## src/rtl/seq_alu.sv

```systemverilog
// Multi-cycle unsigned ALU: add/sub/logic/pass in one step, shift-add MUL and restoring DIV over W steps.
// Latency: 1 cycle for single-step ops and DIV by zero, W+1 cycles for MUL/DIV (accept to out_valid).
// Backpressure: accepts only when idle; the result is held stable in DONE until out_ready.
module seq_alu #(
  parameter int W = 8
) (
  input  logic           clk,
  input  logic           rst_n,
  input  logic           in_valid,
  output logic           in_ready,
  input  logic [W-1:0]   a,
  input  logic [W-1:0]   b,
  input  logic [2:0]     op,
  output logic           out_valid,
  input  logic           out_ready,
  output logic [2*W-1:0] result,
  output logic [W-1:0]   remainder,
  output logic           div_by_zero
);

  localparam int CW = $clog2(W);

  localparam logic [2:0] OP_ADD  = 3'd0;
  localparam logic [2:0] OP_SUB  = 3'd1;
  localparam logic [2:0] OP_AND  = 3'd2;
  localparam logic [2:0] OP_OR   = 3'd3;
  localparam logic [2:0] OP_XOR  = 3'd4;
  localparam logic [2:0] OP_MUL  = 3'd5;
  localparam logic [2:0] OP_DIV  = 3'd6;
  localparam logic [2:0] OP_PASS = 3'd7;

  typedef enum logic [1:0] {IDLE, CALC, DONE} state_t;

  state_t         state, state_nxt;
  logic [CW-1:0]  cnt;
  logic [W-1:0]   b_r;
  logic           is_div;
  logic [2*W-1:0] p, p_nxt;
  logic [2*W-1:0] fast_res;
  logic [W:0]     sum_w, diff_w;
  logic [W:0]     mul_sum, div_t, div_diff;
  logic           accept, long_op, div_zero, last;

  assign in_ready  = (state == IDLE);
  assign out_valid = (state == DONE);
  assign accept    = in_valid & in_ready;
  assign div_zero  = (op == OP_DIV) && (b == '0);
  assign long_op   = (op == OP_MUL) || ((op == OP_DIV) && !div_zero);
  assign last      = (cnt == CW'(W - 1));

  always_ff @(posedge clk or negedge rst_n) begin
    if (!rst_n) state <= IDLE;
    else        state <= state_nxt;
  end

  always_comb begin
    state_nxt = state;
    case (state)
      IDLE:    if (accept) state_nxt = long_op ? CALC : DONE;
      CALC:    if (last) state_nxt = DONE;
      DONE:    if (out_ready) state_nxt = IDLE;
      default: state_nxt = IDLE;
    endcase
  end

  always_comb begin
    fast_res = '0;
    sum_w    = {1'b0, a} + {1'b0, b};
    diff_w   = {1'b0, a} - {1'b0, b};
    case (op)
      OP_ADD:  fast_res[W:0]   = sum_w;
      OP_SUB:  fast_res[W:0]   = diff_w;
      OP_AND:  fast_res[W-1:0] = a & b;
      OP_OR:   fast_res[W-1:0] = a | b;
      OP_XOR:  fast_res[W-1:0] = a ^ b;
      OP_PASS: fast_res[W-1:0] = a;
      default: fast_res        = '0;
    endcase
  end

  // p holds {accumulator, multiplier} for MUL and {partial remainder, quotient} for DIV.
  always_comb begin
    mul_sum  = {1'b0, p[2*W-1:W]} + (p[0] ? {1'b0, b_r} : '0);
    div_t    = p[2*W-1:W-1];
    div_diff = div_t - {1'b0, b_r};
    if (is_div) begin
      if (div_diff[W]) p_nxt = {div_t[W-1:0], p[W-2:0], 1'b0};
      else             p_nxt = {div_diff[W-1:0], p[W-2:0], 1'b1};
    end else begin
      p_nxt = {mul_sum, p[W-1:1]};
    end
  end

  always_ff @(posedge clk or negedge rst_n) begin
    if (!rst_n) begin
      cnt         <= '0;
      b_r         <= '0;
      is_div      <= 1'b0;
      p           <= '0;
      result      <= '0;
      remainder   <= '0;
      div_by_zero <= 1'b0;
    end else begin
      case (state)
        IDLE: begin
          if (accept) begin
            b_r    <= b;
            is_div <= (op == OP_DIV);
            p      <= {{W{1'b0}}, a};
            cnt    <= '0;
            if (div_zero) begin
              result      <= '0;
              remainder   <= a;
              div_by_zero <= 1'b1;
            end else if (!long_op) begin
              result      <= fast_res;
              remainder   <= '0;
              div_by_zero <= 1'b0;
            end
          end
        end
        CALC: begin
          p   <= p_nxt;
          cnt <= last ? '0 : cnt + CW'(1);
          if (last) begin
            div_by_zero <= 1'b0;
            if (is_div) begin
              result    <= {{W{1'b0}}, p_nxt[W-1:0]};
              remainder <= p_nxt[2*W-1:W];
            end else begin
              result    <= p_nxt;
              remainder <= '0;
            end
          end
        end
        default: ;
      endcase
    end
  end

endmodule

```

## config.mk

```make
export PLATFORM = asap7
export DESIGN_NAME = seq_alu
export DESIGN_NICKNAME = d
export VERILOG_FILES = /design/src/rtl/seq_alu.sv
export SDC_FILE = /design/constraint.sdc
export NUM_CORES = 1
export LEC_CHECK = 0
export BUFFER_PORTS_ARGS = -buffer_cell BUFx4_ASAP7_75t_R
export CORE_UTILIZATION = 66
export CORNER = TC
export CTS_CLUSTER_SIZE = 20
export DETAILED_ROUTE_END_ITERATION = 6
export GPL_TIMING_DRIVEN = 0
export PLACE_DENSITY = 0.87
export SLEW_MARGIN = 15
export SYNTH_ARGS = -nofsm -noshare
export SYNTH_HDL_FRONTEND = slang
export SYNTH_SLANG_ARGS = --single-unit
```

## constraint.sdc

```tcl
# times in ps, capacitances in fF
create_clock -name clk -period 1010 [get_ports clk]
set_input_delay 151.5 -clock clk [delete_from_list [all_inputs] [get_ports clk]]
set_output_delay 151.5 -clock clk [all_outputs]
set_load 10 [all_outputs]
```

# After elaboration in Yosys (flattened, before gate mapping)
# Index checks and enable logic that the tools add are counted.
[word_totals]
regBits = 55
elab_cells = 75
[op_classes]
add_sub_neg = 5
eq_ne = 14
muxes = 32
bitwise = 4
reduce_logical = 12
[ops]
columns = ["operator", "n"]
rows = [
  ["16-bit two-way mux", 8],
  ["16-bit case mux with 2 select lines", 2],
  ["8-bit two-way mux", 6],
  ["8-bit case mux with 6 select lines", 1],
  ["8-bit by 8-bit adder with 9-bit output", 2],
  ["8-bit case mux with 2 select lines", 1],
  ["3-bit equality test, second input constant", 5],
  ["8-bit by 8-bit subtractor with 9-bit output", 1],
  ["9-bit by 8-bit subtractor with 9-bit output", 1],
  ["8-bit bitwise AND", 1],
  ["8-bit logical NOT", 1],
  ["2-bit two-way mux", 4],
  ["8-bit OR", 1],
  ["8-bit XOR", 1],
  ["3-bit by 2-bit equality test with 1-bit output, second input constant", 2],
  ["3-bit two-way mux", 2],
  ["2-bit case mux with 3 select lines", 1],
  ["3-bit case mux with 2 select lines", 1],
  ["1-bit two-way mux", 4],
  ["2-bit by 1-bit != test with 1-bit output, second input constant", 2],
  ["1-bit case mux with 2 select lines", 2],
  ["2-bit AND reduction", 2],
  ["4-bit AND reduction", 1],
  ["3-bit by 1-bit adder with 3-bit output, second input constant", 1],
  ["13 further kinds", 14],
]

# Longest topological paths before layout
[logic_depth]
word_depth = 9
depth_mapped = 13

# Worst setup path before layout
# No wires, ideal clock.
[synth_path]
path_type = "in2reg"
start = "in b[0]"
end = "reg result[5]"
setup_ps = 8.4
arrival_time_ps = 453.5
slack_ps = 548.2
path_stages = 12
n_path_buf = 1
path_cell_list = "BUFx2 > AND2x2 > FAx1 > INVx1 > FAx1 > MAJx2 > MAJx2 > XNOR2x2 > AO21x1 > AO21x1 > OA21x2 > OA21x2"
[synth_between]
elab_chain_len = 7
word_cells_on_any_way = 14
classes_between = "add/sub: 2; eq/ne: 1; mux: 5; reduce/logical: 6"
[synth_rtl]
columns = ["element", "line", "rtl"]
rows = [
  ["start, declared", "12", "input logic [W-1:0] b,"],
  ["parallel branches: the longest is 7 deep, another holds 8-bit by 8-bit subtractor with 9-bit output", "-", ""],
  ["end signal, assigned", "116", "result <= fast_res;"],
  ["end signal, assigned", "128", "result <= {{W{1'b0}}, p_nxt[W-1:0]};"],
  ["end signal, assigned", "131", "result <= p_nxt;"],
  ["end, declared", "16", "output logic [2*W-1:0] result,"],
]
# Parallel ways; which one is timed is not known. The select of a mux whose other input is x is not followed.
# A chain may end at the register's enable or synchronous reset.

# Worst setup path after layout
[layout_path]
start = "reg p[0]"
end = "reg p[15]"
[layout_between]
elab_chain_len = 4
[layout_rtl]
columns = ["element", "line", "rtl"]
rows = [
  ["start, declared", "38", "logic [2*W-1:0] p, p_nxt;"],
  ["start signal, assigned", "109", "p <= {{W{1'b0}}, a};"],
  ["start signal, assigned", "123", "p <= p_nxt;"],
  ["8-bit two-way mux", "83", "mul_sum = {1'b0, p[2*W-1:W]} + (p[0] ? {1'b0, b_r} : '0);"],
  ["8-bit by 8-bit adder with 9-bit output", "83", ""],
  ["16-bit two-way mux", "86", "if (is_div) begin"],
  ["16-bit case mux with 2 select lines", "104", "case (state)"],
]
# Every way passes these cells.

==> impl_metrics.py <==
metrics = {
    "outcome": {
        "outcome": "finished clean",
    },
    "clock_network": {
        "clk-insertion-delay-late_ps": 63,
        "ctsHoldBuffers": 0,
        "cts-resized-gates": 0,
        "clkSinkCount": 55,
        "cts_setup_buffers": 0,
        "numCtsBuffers": 5,
        "cts.htree.levels": 2,
        "max-clock-path-buffers": 2,
        "cts_tree": "built",
        "cts.clk_slew.worst_paths_ps": 50,
        "root_buffer": "BUFx2",
    },
    "route": {
        "drtPass1Iterations": 4,
        "drcViolationCount": 0,
        "drt_iter0_markers": 129,
        "dr_total_vias": 5611,
        "ant_nets": 0,
        "routed_wl_mm": 1.55,
        "viasPerCell": 7.43,
        "wl_per_cell_um": 2.05,
    },
    "power": {
        "pwr-share-clk_pct": 4.3,
        "p_comb_share_pct": 73.5,
        "power_density_mw_per_mm2": 7690,
        "leakagePower_nw": 55.0,
        "p_sw_share_pct": 48.6,
        "seqPwrFrac_pct": 22.2,
        "p_switching_mw": 0.305,
        "p_int_mw": 0.322,
        "vdd_drop_max_uv": 4910,
    },
    "setup_path": {
        "worstPathArrival_ps": 506,
        "r2r_end": "p[15]$_DFFE_PN0P_",
        "crit_start": "p[0]$_DFFE_PN0P_",
        "timing.rr.start": "p[0]$_DFFE_PN0P_",
        "startpoint_type": "flop",
        "rr_worst_depth": 13,
        "reg2reg_slack_ps": 552,
        "cp_max_fo": 10,
        "critical_path_class": "reg2reg",
        "cp_slowest_cell": "DFFASRHQNx1",
        "crit_end": "p[15]$_DFFE_PN0P_",
        "cp_slowest_stage_delay_ps": 71,
        "crit_chain": "BUFx2 > BUFx2 > OR3x1 > INVx1 > FAx1 > OR2x2 > OA211x2 > OAI22x1 > INVx1 > MAJx2 > MAJx2 > NOR2x1 > OA31x2",
        "required_ps": 1058,
        "cp-end-kind": "flop",
    },
    "synthesis": {
        "yosysUniqueCellTypes": 40,
        "yosysWarningCount": 1,
        "synthesis.area_um2": 72.3,
        "ys_seq_area_share_pct": 28.8,
        "ys_seq_elements": 55,
        "synth_fa_ha_area_share_pct": 4.60,
        "synth_compound_area_share_pct": 29.1,
        "postSynthCellCount": 578,
        "synth_comb_area_leader": "compound AO/OA/AOI/OAI gates",
        "synth_xor_area_share_pct": 7.82,
        "synth_top_area_cell": "DFFASRHQNx1",
        "syn_area_per_cell_um2": 0.125,
        "synth-simple-area-share_pct": 19.8,
        "synthTopCellsByArea": "DFFASRHQNx1, AO21x1, OA21x2, XNOR2x2, NAND2x1",
        "synth_top_area_share_pct": 28.8,
    },
    "timing": {
        "hold_viol_final": 0,
        "setup_tns_ps": 0,
        "slew_violations": 0,
        "rsz0062_at_grt": "no",
        "min_period_ps": 458,
        "timing.fmax_mhz": 2190,
        "slew_headroom_pct": 51.5,
        "setup_slack_ps": 552,
        "setup_viol": 0,
        "fin_worst_skew_ps": 7.44,
        "fin_crit_sh_pct": 45.3,
        "worstMarginPinSlew_ps": 155,
    },
    "layout": {
        "antenna_cells": 0,
        "final_cell_mix": "INVx1, DFFASRHQNx1, TIEHIx1",
        "multi_input_area_um2": 44.3,
        "final_common_cell": "INVx1",
        "fin_util_pct": 76.2,
        "final-seq-area_um2": 20.8,
        "fillers": 568,
        "nNetsFinal": 708,
        "area_growth_pct": 12.7,
        "drive_gt1_share_pct": 35.2,
    },
    "place": {
        "post-place-ws_ps": 508,
        "dpl.hpwl_mm": 1.24,
        "gp_congestion": 0.603,
        "portBuffers": 40,
    },
    "run": {
        "cap_violations": 0,
    },
    "global_routing": {
        "grt_pass1_wl_mm": 2.50,
        "grtUsageTotal_pct": 12.5,
        "grt.overflow.total": 0,
        "first_global_vias": 5071,
        "grt_max_degree": 56,
    },
    "die": {
        "initial_utilization_pct": 67.6,
        "fp.dieH_um": 12.5,
        "ios": 50,
        "die_w_um": 12.5,
        "core_area_um2": 107,
        "std_cell_rows": 38,
        "dieArea_um2": 155,
    },
    "min_path": {
        "worst_hold_path_type": "reg2reg",
    },
}
-- worst min-delay path by stage --
stage,startpoint,end,slack [ps],cells past startpoint
after floorplan,remainder[0]$_DFFE_PN0P_,remainder[0]$_DFFE_PN0P_,55,1
after global placement,remainder[4]$_DFFE_PN0P_,remainder[4]$_DFFE_PN0P_,57,1
after detailed placement,remainder[1]$_DFFE_PN0P_,remainder[1]$_DFFE_PN0P_,58,1
after CTS,remainder[2]$_DFFE_PN0P_,remainder[2]$_DFFE_PN0P_,56,1
after global routing,remainder[1]$_DFFE_PN0P_,remainder[1]$_DFFE_PN0P_,58,1
final,result[1]$_DFFE_PN0P_,result[1]$_DFFE_PN0P_,56,1
-- Yosys cell counts, drive strengths merged --
cell type and number:
FA 6, OR3 22, AND2 28, NOR3 2
BUF 46, AOI211 2, DFFASRHQN 55, AND5 2
OA21 39, OR2 9, XOR2 9, AO31 1
AO222 1, AO32 7, OA211 13, AOI221 2
NAND2 41, AOI22 13, OA31 4, AOI21 15
AO22 10, AND4 1, TIEHI 1, OR5 2
OR4 7, AO21 53, MAJ 16, OAI22 2
AND3 15, OAI21 14, AO221 8, NOR2 30
INV 76, XNOR2 26
-- flip-flops by register name, summed over array words and instances (netlist names) --
register	cells
div_by_zero	1
remainder	8
b_r	8
state	2
result	16
is_div	1
p	16
cnt	3
-- per-layer routing --
metal  up-vias  wire, µm  GRT usage [%]
M1        2089         -              -
M2        3047       509           28.4
M3         440       801           26.6
M4          35       208           3.53
M5           0        29           2.30
M6           0         0              0
M7           -         0              0
-- cell families after synthesis --
logic type               Yosys count
buffers and inverters            122
adder cells (fa/ha/maj)           22
other                              1
XOR/XNOR                          35
flip-flops                        55
AND/OR/NAND/NOR                  159
AO/OA/AOI/OAI                    184
-- metrics by stage --
stage               instance area (µm²)  hold WS, ps  std cells  power, mW
finish                             81.5         56.2        755      0.627
floorplan                          74.7         55.1        632      0.530
CTS                                81.5         56.4        755      0.625
global route                       81.5         58.0        755      0.647
global placement                   81.0         57.3        748      0.592
detailed placement                 81.0         58.0        748      0.600
-- critical path: cells and delay by family (launching register included) --
family	cells	cell delay (ps)
AO/OA/AOI/OAI	3	88
adder cells (fa/ha/maj)	3	87
buffers and inverters	4	108
flip-flops	1	71
AND/OR/NAND/NOR	3	86
-- cell type report --
cell class / count / area share, %
Buffer: 46 / 4.61
Clock buffer: 5 / 0.447
Clock inverter: 2 / 0.197
Inverter: 76 / 4.11
Multi-Input combinational cell: 400 / 54.4
Sequential cell: 55 / 25.6
Tap cell: 76 / 2.72
Tie cell: 55 / 2.95
Timing Repair Buffer: 40 / 5.01
-- power groups by stage --
stage | Clock, mW | Sequential (mW) | Combinational, mW
after floorplan | 0 | 0.137 | 0.394
after detailed placement | 0 | 0.141 | 0.459
after CTS | 0.0267 | 0.139 | 0.460
after global routing | 0.0282 | 0.141 | 0.477
after global placement | 0 | 0.140 | 0.452
final | 0.0270 | 0.139 | 0.461
No activity file was read; power rests on OpenSTA's default activity.
